`src/rtl/dsp_sample_fifo_if.sv`:
```
// dsp_sample_fifo_if: frame write/read strobes and status bundle for dsp_sample_fifo
interface dsp_sample_fifo_if #(
  parameter int PKT_WIDTH = 16,
  parameter int NUM_CH    = 2,
  parameter int DEPTH     = 8
);
  localparam int FW = NUM_CH * PKT_WIDTH;
  localparam int LW = $clog2(DEPTH + 1);
  logic [FW-1:0] pkt_i;
  logic          pktChanged_i;
  logic          rdEN_i;
  logic          flush_i;
  logic          clrErr_i;
  logic [FW-1:0] pktOut_s_o;
  logic          pktOutChanged_s_o;
  logic [LW-1:0] level_s_o;
  logic          full_s_o;
  logic          empty_s_o;
  logic          priming_s_o;
  logic          overrun_s_o;
  logic          underrun_s_o;
  modport master (
    output pkt_i, pktChanged_i, rdEN_i, flush_i, clrErr_i,
    input  pktOut_s_o, pktOutChanged_s_o, level_s_o, full_s_o, empty_s_o,
           priming_s_o, overrun_s_o, underrun_s_o
  );
  modport slave (
    input  pkt_i, pktChanged_i, rdEN_i, flush_i, clrErr_i,
    output pktOut_s_o, pktOutChanged_s_o, level_s_o, full_s_o, empty_s_o,
           priming_s_o, overrun_s_o, underrun_s_o
  );
endinterface

```
`src/rtl/dsp_sample_fifo.sv`:
```
// dsp_sample_fifo: multi-channel frame FIFO releasing one frame per sample strobe after priming
module dsp_sample_fifo #(
  parameter int PKT_WIDTH     = 16,
  parameter int NUM_CH        = 2,
  parameter int DEPTH         = 8,
  parameter int PRIME_LEVEL   = 4,
  parameter int UNDERRUN_MODE = 0,
  parameter int OVERRUN_MODE  = 0
) (
  input logic               clkDSP_i,
  input logic               rstDSP_i,
  dsp_sample_fifo_if.slave  s
);
  localparam int FW = NUM_CH * PKT_WIDTH;
  localparam int LW = $clog2(DEPTH + 1);
  localparam int AW = $clog2(DEPTH);
  typedef enum logic {PRIMING, RUNNING} state_t;
  state_t        r_state, w_state_nxt;
  logic [FW-1:0] r_mem [DEPTH];
  logic [AW-1:0] r_wr, r_rd;
  logic [LW-1:0] r_level, w_level_nxt;
  logic [FW-1:0] r_out;
  logic          r_pulse, r_full, r_empty, r_ovr, r_und;
  logic          w_run, w_req_rd, w_rd, w_und, w_fill, w_wr, w_ovr, w_inc, w_store, w_rd_adv;
  assign w_run      = (r_state == RUNNING);
  assign w_req_rd   = s.rdEN_i && !s.flush_i;
  assign w_rd       = w_req_rd && w_run && !r_empty;
  assign w_und      = w_req_rd && w_run && r_empty;
  assign w_fill     = w_req_rd && !w_rd;
  assign w_wr       = s.pktChanged_i && !s.flush_i;
  // a read served this cycle frees the slot, so a full FIFO still accepts the write
  assign w_ovr      = w_wr && r_full && !w_rd;
  assign w_inc      = w_wr && !w_ovr;
  assign w_store    = w_inc || (w_ovr && (OVERRUN_MODE == 1));
  assign w_rd_adv   = w_rd || (w_ovr && (OVERRUN_MODE == 1));
  assign w_level_nxt = s.flush_i ? '0 : r_level + LW'(w_inc) - LW'(w_rd);
  always_comb begin
    w_state_nxt = r_state;
    w_state_nxt = (s.flush_i || w_und) ? PRIMING :
                  (!w_run && r_level >= LW'(PRIME_LEVEL)) ? RUNNING : r_state;
  end
  always_ff @(posedge clkDSP_i or posedge rstDSP_i) begin
    if (rstDSP_i) begin
      r_state <= PRIMING;
      r_wr    <= '0;
      r_rd    <= '0;
      r_level <= '0;
      r_full  <= 1'b0;
      r_empty <= 1'b1;
      r_out   <= '0;
      r_pulse <= 1'b0;
      r_ovr   <= 1'b0;
      r_und   <= 1'b0;
    end else begin
      r_state <= w_state_nxt;
      r_wr    <= s.flush_i ? '0 : r_wr + AW'(w_store);
      r_rd    <= s.flush_i ? '0 : r_rd + AW'(w_rd_adv);
      r_level <= w_level_nxt;
      r_full  <= (w_level_nxt == LW'(DEPTH));
      r_empty <= (w_level_nxt == '0);
      r_pulse <= w_rd || w_fill;
      r_out   <= w_rd ? r_mem[r_rd] : (w_fill && (UNDERRUN_MODE == 1)) ? '0 : r_out;
      r_ovr   <= w_ovr || (r_ovr && !s.clrErr_i);
      r_und   <= w_und || (r_und && !s.clrErr_i);
    end
  end
  always_ff @(posedge clkDSP_i) begin
    if (w_store) r_mem[r_wr] <= s.pkt_i;
  end
  assign s.pktOut_s_o        = r_out;
  assign s.pktOutChanged_s_o = r_pulse;
  assign s.level_s_o         = r_level;
  assign s.full_s_o          = r_full;
  assign s.empty_s_o         = r_empty;
  assign s.priming_s_o       = (r_state == PRIMING);
  assign s.overrun_s_o       = r_ovr;
  assign s.underrun_s_o      = r_und;
endmodule
```
`src/flat_wrapper.sv`:
```
// flat-port wrapper written by rule: the top's interface ports become plain ports
module dsp_sample_fifo_flat 
#(
  parameter int PKT_WIDTH     = 16,
  parameter int NUM_CH        = 2,
  parameter int DEPTH         = 8,
  parameter int PRIME_LEVEL   = 4,
  parameter int UNDERRUN_MODE = 0,
  parameter int OVERRUN_MODE  = 0
)
  (clkDSP_i, rstDSP_i, s_pkt_i, s_pktChanged_i, s_rdEN_i, s_flush_i, s_clrErr_i, s_pktOut_s_o, s_pktOutChanged_s_o, s_level_s_o, s_full_s_o, s_empty_s_o, s_priming_s_o, s_overrun_s_o, s_underrun_s_o);
  dsp_sample_fifo_if #(.PKT_WIDTH(PKT_WIDTH), .NUM_CH(NUM_CH), .DEPTH(DEPTH)) s_i ();
  input logic clkDSP_i;
  input logic rstDSP_i;
  input wire logic [$bits(s_i.pkt_i)-1:0] s_pkt_i;
  input wire logic [$bits(s_i.pktChanged_i)-1:0] s_pktChanged_i;
  input wire logic [$bits(s_i.rdEN_i)-1:0] s_rdEN_i;
  input wire logic [$bits(s_i.flush_i)-1:0] s_flush_i;
  input wire logic [$bits(s_i.clrErr_i)-1:0] s_clrErr_i;
  output wire logic [$bits(s_i.pktOut_s_o)-1:0] s_pktOut_s_o;
  output wire logic [$bits(s_i.pktOutChanged_s_o)-1:0] s_pktOutChanged_s_o;
  output wire logic [$bits(s_i.level_s_o)-1:0] s_level_s_o;
  output wire logic [$bits(s_i.full_s_o)-1:0] s_full_s_o;
  output wire logic [$bits(s_i.empty_s_o)-1:0] s_empty_s_o;
  output wire logic [$bits(s_i.priming_s_o)-1:0] s_priming_s_o;
  output wire logic [$bits(s_i.overrun_s_o)-1:0] s_overrun_s_o;
  output wire logic [$bits(s_i.underrun_s_o)-1:0] s_underrun_s_o;
  assign s_i.pkt_i = s_pkt_i;
  assign s_i.pktChanged_i = s_pktChanged_i;
  assign s_i.rdEN_i = s_rdEN_i;
  assign s_i.flush_i = s_flush_i;
  assign s_i.clrErr_i = s_clrErr_i;
  assign s_pktOut_s_o = s_i.pktOut_s_o;
  assign s_pktOutChanged_s_o = s_i.pktOutChanged_s_o;
  assign s_level_s_o = s_i.level_s_o;
  assign s_full_s_o = s_i.full_s_o;
  assign s_empty_s_o = s_i.empty_s_o;
  assign s_priming_s_o = s_i.priming_s_o;
  assign s_overrun_s_o = s_i.overrun_s_o;
  assign s_underrun_s_o = s_i.underrun_s_o;
  dsp_sample_fifo #(.PKT_WIDTH(PKT_WIDTH), .NUM_CH(NUM_CH), .DEPTH(DEPTH), .PRIME_LEVEL(PRIME_LEVEL), .UNDERRUN_MODE(UNDERRUN_MODE), .OVERRUN_MODE(OVERRUN_MODE)) u_core (.clkDSP_i(clkDSP_i), .rstDSP_i(rstDSP_i), .s(s_i));
endmodule
```
`config.mk`:
```
export PLATFORM = asap7
export DESIGN_NAME = dsp_sample_fifo_flat
export DESIGN_NICKNAME = d
export VERILOG_FILES = /design/src/rtl/dsp_sample_fifo_if.sv /design/src/rtl/dsp_sample_fifo.sv /design/src/flat_wrapper.sv
export SDC_FILE = /design/constraint.sdc
export NUM_CORES = 1
export LEC_CHECK = 0
export BUFFER_PORTS_ARGS = -buffer_cell BUFx2_ASAP7_75t_R
export CAP_MARGIN = 0
export CORE_MARGIN = 1
export CORE_UTILIZATION = 30
export CORNER = TC
export CTS_BUF_LIST = BUFx2_ASAP7_75t_R BUFx4_ASAP7_75t_R BUFx8_ASAP7_75t_R
export DETAILED_ROUTE_END_ITERATION = 12
export HOLD_SLACK_MARGIN = 15.0
export PLACE_DENSITY = 0.53
export SYNTH_ARGS = -nofsm -noshare
export SYNTH_HDL_FRONTEND = slang
export SYNTH_SLANG_ARGS = --single-unit
```
`constraint.sdc`:
```
# times in ps, capacitances in fF
create_clock -name clkDSP_i -period 340 [get_ports clkDSP_i]
set_input_delay 34 -clock clkDSP_i [delete_from_list [all_inputs] [get_ports clkDSP_i]]
set_output_delay 34 -clock clkDSP_i [all_outputs]
set_load 10 [all_outputs]
```
==> flow_summary.yaml, run 1 <==
die:
  die_width_um: 27.84
  fp.coreArea_um2: 660.7
  die_h_um: 27.84
  rows: 95
  start_util_pct: 30.31
  die_area_um2: 774.8
  io_pins: 80
power_and_ir_drop:
  power_density_nw_per_um2: 13290
  ir_drop_v: 0.002744
  p_sw_share_pct: 28.93
  comb_power_share_pct: 23.8
  power.switching_mw: 0.8835
  p_leak_nw: 204.8
  internal_power_mw: 2.170
  seq_power_share_pct: 46.2
  clock_power_share_pct: 30.1
grt:
  grt_max_degree: 73
  grt_pass1_vias: 12150
  grt_pass1_wl_um: 6544
  grtUsageTotal_pct: 6.638
  m2_usage_pct: 17.29
  globalRoutem4Util_pct: 1.761
  overflow: 0
  grtUsagem3_pct: 12.08
  busiest_layer: "M2"
worst_setup_path:
  critPathCaptureType: "flip-flop"
  worstPathArrival_ps: 408
  start_kind: "flip-flop"
  critPathKind: "reg -> reg"
  cp.required_ps: 407
  setup.worst_path.start: "u_core.r_state"
  critPathMaxFanout: 2
  rr_startpoint: "u_core.r_state"
place:
  io_buffers: 79
  dpl.cell_count: 1848
  dp.final_hpwl_um: 2445
  gp_congestion: 0.5194
route:
  routed_wl_um: 4369
  wirelength_m2_um: 2046
  ant_nets: 0
  drt-wirelength-per-cell_um: 2.149
  wl_m3_um: 1920
  drt_iter0_markers: 344
  first_pass_iters: 4
  wl_m4_um: 285
  viasPerCell: 6.716
  vias: 13650
  drc: 0
timing:
  finClkSkew_ps: 5.764
  fmax_mhz: 2937
  period_minus_slack_ps: 340.5
  rsz0062_at_grt: "true"
  max-slew-margin-rel_pct: 56.92
  setup_viol: 1
  post-route-period-util_pct: 100.1
  finalHoldViolations: 0
  drv_slew: 0
  setup_slack_ps: -0.4865
  tightest_slew_ps: 137.8
synthesis:
  yosysSeqAreaShare_pct: 46.36
  netlist_instances: 1549
  synthTopCellsByCount: "256 x AO21x1, 256 x DFFHQNx1, 229 x NOR2x1, 177 x INVx1, 164 x NAND2x1"
  syn-cell-area_um2: 200.3
  synth_area_leaders: "DFFHQNx1 37%, AO21x1 11%, NOR2x1 10%, DFFASRHQNx1 9.1%, OA211x2 7.5%"
  ys_warn_count: 1
  synth_top_area_share_pct: 37.28
  synth_seq_cells: 304
  synth_top_area_cell: "DFFHQNx1"
  async_flop_share_pct: 15.79
  syn_area_per_cell_um2: 0.1293
  synth-main-ff-cell: "DFFHQNx1"
  yosysUniqueCellTypes: 30
clock_tree:
  cts_buffers: 39
  clock-sinks: 304
  cts_tree: "built"
  cts.path.max_buffers: 3
  clk_latency_ps: 84
  path_clk_slew_ps: 16
  root_buffer: "BUFx8"
  cts_max_level: 2
cells_and_area:
  fin_util_pct: 34.77
  layout-drive-gt1-share_pct: 27.80
  final_cells: 2033
  nFillCells: 3213
  fin_nets: 1808
  syn_to_final_growth_pct: 14.71
  n_antenna_cell: 0
run_status:
  status: "complete, but fails checks"
  failed_checks: "setup timing"
min_path:
  min_path_type: "in -> reg"
  min-delay-start: "s_pkt_i[0]"
job:
  drv_cap: 0
[final cells by class]
type	instances	area (um2)	share of cell area [%]
tap	238	6.940	3.021
sequential	304	92.85	40.42
tie	48	2.100	0.9139
clock inverter	2	0.1166	0.05077
timing repair buffer	247	21.10	9.184
clock buffer	65	9.842	4.284
inverter	179	7.917	3.446
multi-input combinational	950	88.87	38.68
[power by group through the flow]
stage / combinational [mW] / sequential, mW / clock [mW]
final: 0.725 / 1.41 / 0.918
after global routing: 0.762 / 1.42 / 0.976
after CTS: 0.726 / 1.41 / 0.937
after detailed placement: 0.695 / 1.44 / 0
after global placement: 0.691 / 1.44 / 0
after floorplan: 0.583 / 1.43 / 0
[cells by family (layout without fill, tap and decap cells)]
logic type	after synthesis	after routing	synth area share [%]
DFF	304	304	46.36
other	1	48	0.02184
buffers and inverters	294	493	9.312
AOI/OAI and AO/OA	425	425	20.84
xor gates and xnor gates	8	8	0.6480
and+or+nand+nor	516	516	22.72
adders and majority gates	1	1	0.1019
[through the flow]
step / hold slack, ps / setup WS [ps] / setup TNS, ps / area, um2 / total power [mW]
after floorplan: 39.81 / -83.15 / -207.0 / 202.4 / 2.018
after global placement: 62.65 / -6.097 / -6.097 / 210.5 / 2.131
after detailed placement: 63.01 / -7.843 / -7.843 / 210.5 / 2.135
after CTS: 15.10 / 0.1266 / 0 / 228.7 / 3.074
after global routing: 15.11 / -6.989 / -9.111 / 229.7 / 3.157
final: 20.65 / -0.4865 / -0.4865 / 229.7 / 3.054
[registers in the layout, summed over array words and instances (netlist names)]
signal                      cells
u_core.r_mem                  256
u_core.r_rd                     3
u_core.r_state                  1
u_core.r_wr                     3
u_core.s.empty_s_o              1
u_core.s.full_s_o               1
u_core.s.level_s_o              4
u_core.s.overrun_s_o            1
u_core.s.pktOutChanged_s_o      1
u_core.s.pktOut_s_o            32
u_core.s.underrun_s_o           1
[layer usage]
metal	vias to the layer above	part of all wire [%]
M1	5454	-
M2	7586	47
M3	510	44
M4	103	6.5
M5	0	2.6
M6	0	0
M7	-	0
[critical path, cell delays in order (launching register included)]
cell and delay [ps]:
DFFASRHQNx1 62, INVx1 17, AND4x1 37, XNOR2x2 40, AND2x4 20, FAx1 22, XNOR2x2 41, XNOR2x2 31
AND2x4 20, AND4x2 34
[cells in the final DEF, fill, tap and decap left out, types with 3 or more instances in the layout]
| cell type | netlist | routed |
|---|---|---|
| AO21x1 | 256 | 256 |
| DFFHQNx1 | 256 | 256 |
| NOR2x1 | 229 | 229 |
| BUFx2 | 72 | 208 |
| INVx1 | 177 | 176 |
| NAND2x1 | 164 | 164 |
| OA211x2 | 128 | 128 |
| OR3x1 | 65 | 65 |
| BUFx8 | 0 | 50 |
| DFFASRHQNx1 | 48 | 48 |
| TIEHIx1 | 1 | 48 |
| AND3x1 | 35 | 35 |
| OA21x2 | 33 | 33 |
| BUFx3 | 12 | 24 |
| BUFx6f | 29 | 22 |
| AND4x1 | 9 | 7 |
| XNOR2x2 | 7 | 7 |
| AND2x2 | 7 | 5 |
| BUFx10 | 0 | 5 |
| AND2x4 | 2 | 4 |
| INVx2 | 1 | 3 |
| OR4x1 | 3 | 3 |
| AO32x1 | 3 | 3 |
| OAI21x1 | 3 | 3 |
| AND4x2 | 1 | 3 |
[repair_timing]
action / 4_1_cts / 5_1_grt
hold endpoints to repair: 296 / 4
gates resized for setup: 0 / 14
hold buffers: 111 / 3
gates cloned: 0 / 2
setup endpoints to repair: 1 / 12
pin swaps: 3 / 0
setup buffers: 1 / 1
[path summary, 6_finish.rpt]
kind	endpoint	slack, ps	cells after the start
worst max-delay path	u_core.s.full_s_o	-0.5	9
worst min register to register	u_core.r_mem[7][11]	66	2
worst min-delay path	u_core.r_mem[4][0]	21	4
worst max register to register	u_core.s.full_s_o	-0.5	9
min in group asynchronous	u_core.s.pktOut_s_o[10]	28	5
max in group asynchronous	u_core.s.pktOut_s_o[31]	233	6
Note: power is estimated with default switching activity, not from simulation.
==> inputs of run 2 (changes only) <==
--- a/config.mk
+++ b/config.mk
@@ -8,12 +8,12 @@
 export BUFFER_PORTS_ARGS = -buffer_cell BUFx2_ASAP7_75t_R
 export CAP_MARGIN = 0
 export CORE_MARGIN = 1
-export CORE_UTILIZATION = 30
+export CORE_UTILIZATION = 55
 export CORNER = TC
 export CTS_BUF_LIST = BUFx2_ASAP7_75t_R BUFx4_ASAP7_75t_R BUFx8_ASAP7_75t_R
 export DETAILED_ROUTE_END_ITERATION = 12
 export HOLD_SLACK_MARGIN = 15.0
-export PLACE_DENSITY = 0.53
+export PLACE_DENSITY = 0.82
 export SYNTH_ARGS = -nofsm -noshare
 export SYNTH_HDL_FRONTEND = slang
 export SYNTH_SLANG_ARGS = --single-unit
==> flow_summary.yaml, run 2 (same netlist as run 1, synthesis figures left out) <==
die:
  die_width_um: 21.08
  fp.coreArea_um2: 359.3
  io_pins: 80
  die_h_um: 21.08
  rows: 70
  die_area_um2: 444.4
  start_util_pct: 55.74
clock_tree:
  clock-sinks: 304
  clk_latency_ps: 98
  cts.path.max_buffers: 3
  root_buffer: "BUFx4"
  cts_buffers: 37
  path_clk_slew_ps: 16
  cts_max_level: 2
  cts_tree: "built"
timing:
  max-slew-margin-rel_pct: 56.67
  fmax_mhz: 2791
  post-route-period-util_pct: 105.4
  finalHoldViolations: 0
  rsz0062_at_grt: "true"
  tightest_slew_ps: 138.7
  period_minus_slack_ps: 358.3
  drv_slew: 0
  setup_viol: 2
  fin_hold_ws_ps: 19.40
  setup_slack_ps: -18.25
  finClkSkew_ps: 9.539
grt:
  grtUsageTotal_pct: 10.34
  grt_pass1_wl_um: 6039
  grt_max_degree: 105
  grt_pass1_vias: 12610
  overflow: 0
cells_and_area:
  n_antenna_cell: 0
  fin_nets: 1838
  top_register: "u_core.r_mem"
  nFillCells: 1778
  fin_util_pct: 64.03
  stdcell_area_um2: 230.0
  largest_reg_flops: 256
  layout-drive-gt1-share_pct: 29.30
  syn_to_final_growth_pct: 14.86
  mostFrequentLayoutCells: "256 x AO21x1, 256 x DFFHQNx1, 227 x NOR2x1"
route:
  routed_wl_um: 3949
  viasPerCell: 7.067
  vias: 13890
  drt_iter0_markers: 322
  first_pass_iters: 4
  drc: 0
  drt-wirelength-per-cell_um: 2.009
  ant_nets: 0
worst_setup_path:
  start_kind: "flip-flop"
  slowest_stage: "DFFASRHQNx1"
  crit_chain: "INVx1, AND4x1, XNOR2x2, AND2x4, FAx1, XNOR2x2, XNOR2x2, AND2x4, AND4x2"
  cp.required_ps: 415
  slowest_delay_ps: 63
  crit_buf_inv: 1
  critPathMaxFanout: 2
  critPathCaptureType: "flip-flop"
  critPathKind: "reg -> reg"
  cp_common_cell: "XNOR2x2"
  ff2ff_setup_slack_ps: -18
  worstPathArrival_ps: 434
  cp_top_family: "simple AND/OR/NAND/NOR gates"
power_and_ir_drop:
  fin_total_pwr_mw: 3.013
  power_density_nw_per_um2: 13100
  ir_drop_v: 0.003471
  p_leak_nw: 212.0
job:
  drv_cap: 0
run_status:
  status: "complete, but fails checks"
  failed_checks: "setup timing"
place:
  dp.final_hpwl_um: 2175
  placed_area_um2: 207.4
  io_buffers: 79
  gp_congestion: 0.5488
min_path:
  min_path_type: "in -> reg"
## run 2: changes by cell type in the layout (fill, tap and decap cells not counted), moves of 4 or more
| cell | previous run | this run |
|---|---|---|
| BUFx2 | 208 | 226 |
| BUFx3 | 24 | 31 |
| BUFx4 | 0 | 7 |
| BUFx8 | 50 | 44 |
| BUFx10 | 5 | 1 |
| BUFx6f | 22 | 18 |
## run 2: timing repair
item | CTS | global route
pin swaps | 3 | 1
hold buffers | 134 | 0
gates cloned | 0 | 7
endpoints found under the hold margin | 303 | 0
endpoints found under the setup margin | 2 | 44
gates resized for setup | 0 | 30
setup buffers | 1 | 14
## run 2: where the power goes
part           total [mW]  internal (mW)  leakage, nW  switching, mW
clock network       0.872          0.501         12.3          0.371
registers            1.41           1.30         63.6          0.113
logic               0.730          0.334          136          0.396
total                3.01           2.13          212          0.880
## run 2: path summary, 6_finish.rpt
path | startpoint | to | cells past startpoint
setup / recovery | u_core.r_state | u_core.s.full_s_o | 9
setup reg to reg | u_core.r_state | u_core.s.full_s_o | 9
hold reg to reg | u_core.r_mem[7][26] | u_core.r_mem[7][26] | 2
min in group asynchronous | rstDSP_i | u_core.s.pktOut_s_o[15] | 6
hold / removal | s_flush_i | u_core.s.empty_s_o | 6
max in group asynchronous | rstDSP_i | u_core.s.empty_s_o | 6
## run 2: routing by layer
layer  vias up  routed length [um]  track usage [%]
M6           0                   0                0
M7           -                   0                0
M2        7489                1500            24.93
M1        5514                   -                -
M3         793                1893            20.83
M5           0                 100            2.304
M4          98                 454            2.354
## run 2: worst reg2reg max path, stage by stage, from the launching register on
cell and delay (ps):
DFFASRHQNx1 63, INVx1 18, AND4x1 41, XNOR2x2 42, AND2x4 21, FAx1 23, XNOR2x2 42, XNOR2x2 31
AND2x4 20, AND4x2 35
## run 2: per-stage QoR
stage	TNS [ps]	setup WS (ps)	cells
after global placement	-3.642	-3.642	1744
after floorplan	-207.0	-83.15	1596
final	-22.77	-18.25	1966
after CTS	-15.05	-14.31	1945
after global routing	-40.46	-26.36	1966
after detailed placement	-12.57	-12.57	1744
## run 2: area by class of cell
type / count / area [um2] / area share (%)
clock buffers: 62 / 9.156 / 3.981
inverters: 179 / 7.917 / 3.442
flip-flops and latches: 304 / 92.85 / 40.37
clock inverters: 4 / 0.2770 / 0.1204
repair buffers: 279 / 24.63 / 10.71
multi-input cells: 950 / 89.01 / 38.70
well taps: 140 / 4.082 / 1.775
tie cells: 48 / 2.100 / 0.9128
==> inputs of run 3 (changes only) <==
--- a/config.mk
+++ b/config.mk
@@ -13,7 +13,7 @@
 export CTS_BUF_LIST = BUFx2_ASAP7_75t_R BUFx4_ASAP7_75t_R BUFx8_ASAP7_75t_R
 export DETAILED_ROUTE_END_ITERATION = 12
 export HOLD_SLACK_MARGIN = 15.0
-export PLACE_DENSITY = 0.82
+export PLACE_DENSITY = 0.79
 export SYNTH_ARGS = -nofsm -noshare
 export SYNTH_HDL_FRONTEND = slang
 export SYNTH_SLANG_ARGS = --single-unit
==> constraint.sdc (replaced) <==
# times in ps, capacitances in fF
create_clock -name clkDSP_i -period 369 [get_ports clkDSP_i]
set_input_delay 36.9 -clock clkDSP_i [delete_from_list [all_inputs] [get_ports clkDSP_i]]
set_output_delay 36.9 -clock clkDSP_i [all_outputs]
set_load 10 [all_outputs]
==> flow_summary.yaml, run 3 (same netlist as run 1, synthesis figures left out) <==
power_and_ir_drop:
  fin_total_pwr_mw: 2.755
  p_leak_nw: 198.1
  ir_drop_v: 0.003846
  power_density_nw_per_um2: 12240
cells_and_area:
  layout-drive-gt1-share_pct: 28.17
  n_antenna_cell: 0
  top_register: "u_core.r_mem"
  stdcell_area_um2: 225.2
  syn_to_final_growth_pct: 12.44
  fin_util_pct: 62.68
  fin_nets: 1818
  mostFrequentLayoutCells: "256 x AO21x1, 256 x DFFHQNx1, 241 x BUFx2"
  largest_reg_flops: 256
timing:
  setup_viol: 0
  tightest_slew_ps: 143.6
  period_minus_slack_ps: 359.2
  setup_slack_ps: 9.782
  finClkSkew_ps: 6.054
  post-route-period-util_pct: 97.35
  rsz0062_at_grt: "false"
  drv_slew: 0
  max-slew-margin-rel_pct: 55.14
  finalHoldViolations: 0
  fmax_mhz: 2784
place:
  dp.final_hpwl_um: 2070
  placed_area_um2: 205.2
  dp_slack_ps: 9.710
  gp_congestion: 0.5344
  io_buffers: 79
worst_setup_path:
  cp.required_ps: 448
  critPathMaxFanout: 3
  critPathKind: "reg -> reg"
  worstPathArrival_ps: 438
  critPathCaptureType: "flip-flop"
  start_kind: "flip-flop"
route:
  first_pass_iters: 3
  ant_nets: 0
  wl_m4_um: 384
  wirelength_m2_um: 1444
  routed_wl_um: 3681
  drt-wirelength-per-cell_um: 1.891
  drt_iter0_markers: 311
  viasPerCell: 6.938
  wl_m3_um: 1776
  vias: 13510
  drc: 0
clock_tree:
  cts_tree: "built"
  clk_latency_ps: 95
  clock-sinks: 304
  cts_max_level: 2
  cts.repair.resized: 0
  cts_buffers: 37
  root_buffer: "BUFx4"
  path_clk_slew_ps: 15
  cts.path.max_buffers: 3
die:
  die_width_um: 21.08
  fp.coreArea_um2: 359.3
  io_pins: 80
  rows: 70
  die_area_um2: 444.4
  start_util_pct: 55.74
  die_h_um: 21.08
run_status:
  status: "completed"
grt:
  grt_pass1_vias: 12630
  grt_pass1_wl_um: 5978
  grtUsageTotal_pct: 10.25
  grt_max_degree: 76
  overflow: 0
min_path:
  min_path_type: "in -> reg"
job:
  drv_cap: 0
==> run 3: where the power goes <==
group / internal, mW / switching (mW) / leakage (nW)
clock: 0.447 / 0.341 / 11.9
combinational: 0.306 / 0.362 / 123
sequential: 1.20 / 0.103 / 63.6
==> run 3: critical path, stage by stage (launching register included) <==
cell	delay, ps
DFFASRHQNx1	61
INVx1	19
AND4x1	44
XNOR2x2	44
AND2x4	20
FAx1	23
XNOR2x2	43
XNOR2x2	32
AND2x4	21
AND4x2	34
==> run 3: layer usage <==
metal	up-vias	global-route usage, %	share of wire, %
M4	84	2.328	10
M2	7248	24.83	39
M6	0	0	0
M3	702	20.89	48
M1	5475	-	-
M5	0	1.804	2.1
M7	-	0	0
==> run 3: cell type report <==
| cell class | instances | area, um2 |
|---|---|---|
| tie | 48 | 2.100 |
| inverter | 179 | 7.917 |
| multi-input combinational | 950 | 88.84 |
| timing repair buffer | 259 | 20.16 |
| fill | 1815 | 134.1 |
| tap | 140 | 4.082 |
| clock inverter | 6 | 0.3499 |
| clock buffer | 61 | 8.879 |
| sequential | 304 | 92.85 |
==> run 3: path summary, 6_finish.rpt <==
path,from,end,cells past startpoint,slack (ps)
min in group asynchronous,rstDSP_i,u_core.s.empty_s_o,7,32
max in group asynchronous,rstDSP_i,u_core.s.pktOut_s_o[7],8,249
setup reg to reg,u_core.r_state,u_core.s.full_s_o,9,10
hold / removal,s_flush_i,u_core.s.empty_s_o,6,23
setup / recovery,u_core.r_state,u_core.s.full_s_o,9,10
hold reg to reg,u_core.r_mem[7][29],u_core.r_mem[7][29],2,66
==> run 3: what timing repair did <==
action	4_1_cts	5_1_grt
endpoints found under the hold margin	296	0
hold buffers	148	0
setup buffers	0	0
==> run 3: per-stage QoR <==
| stage | TNS [ps] | std cells | hold WS (ps) |
|---|---|---|---|
| 2_1_floorplan | -104.3 | 1596 | 42.71 |
| 3_3_place_gp | 0 | 1732 | 65.44 |
| 3_5_place_dp | 0 | 1732 | 65.23 |
| 4_1_cts | 0 | 1947 | 17.90 |
| 5_1_grt | 0 | 1947 | 17.19 |
| 6_report | 0 | 1947 | 22.95 |
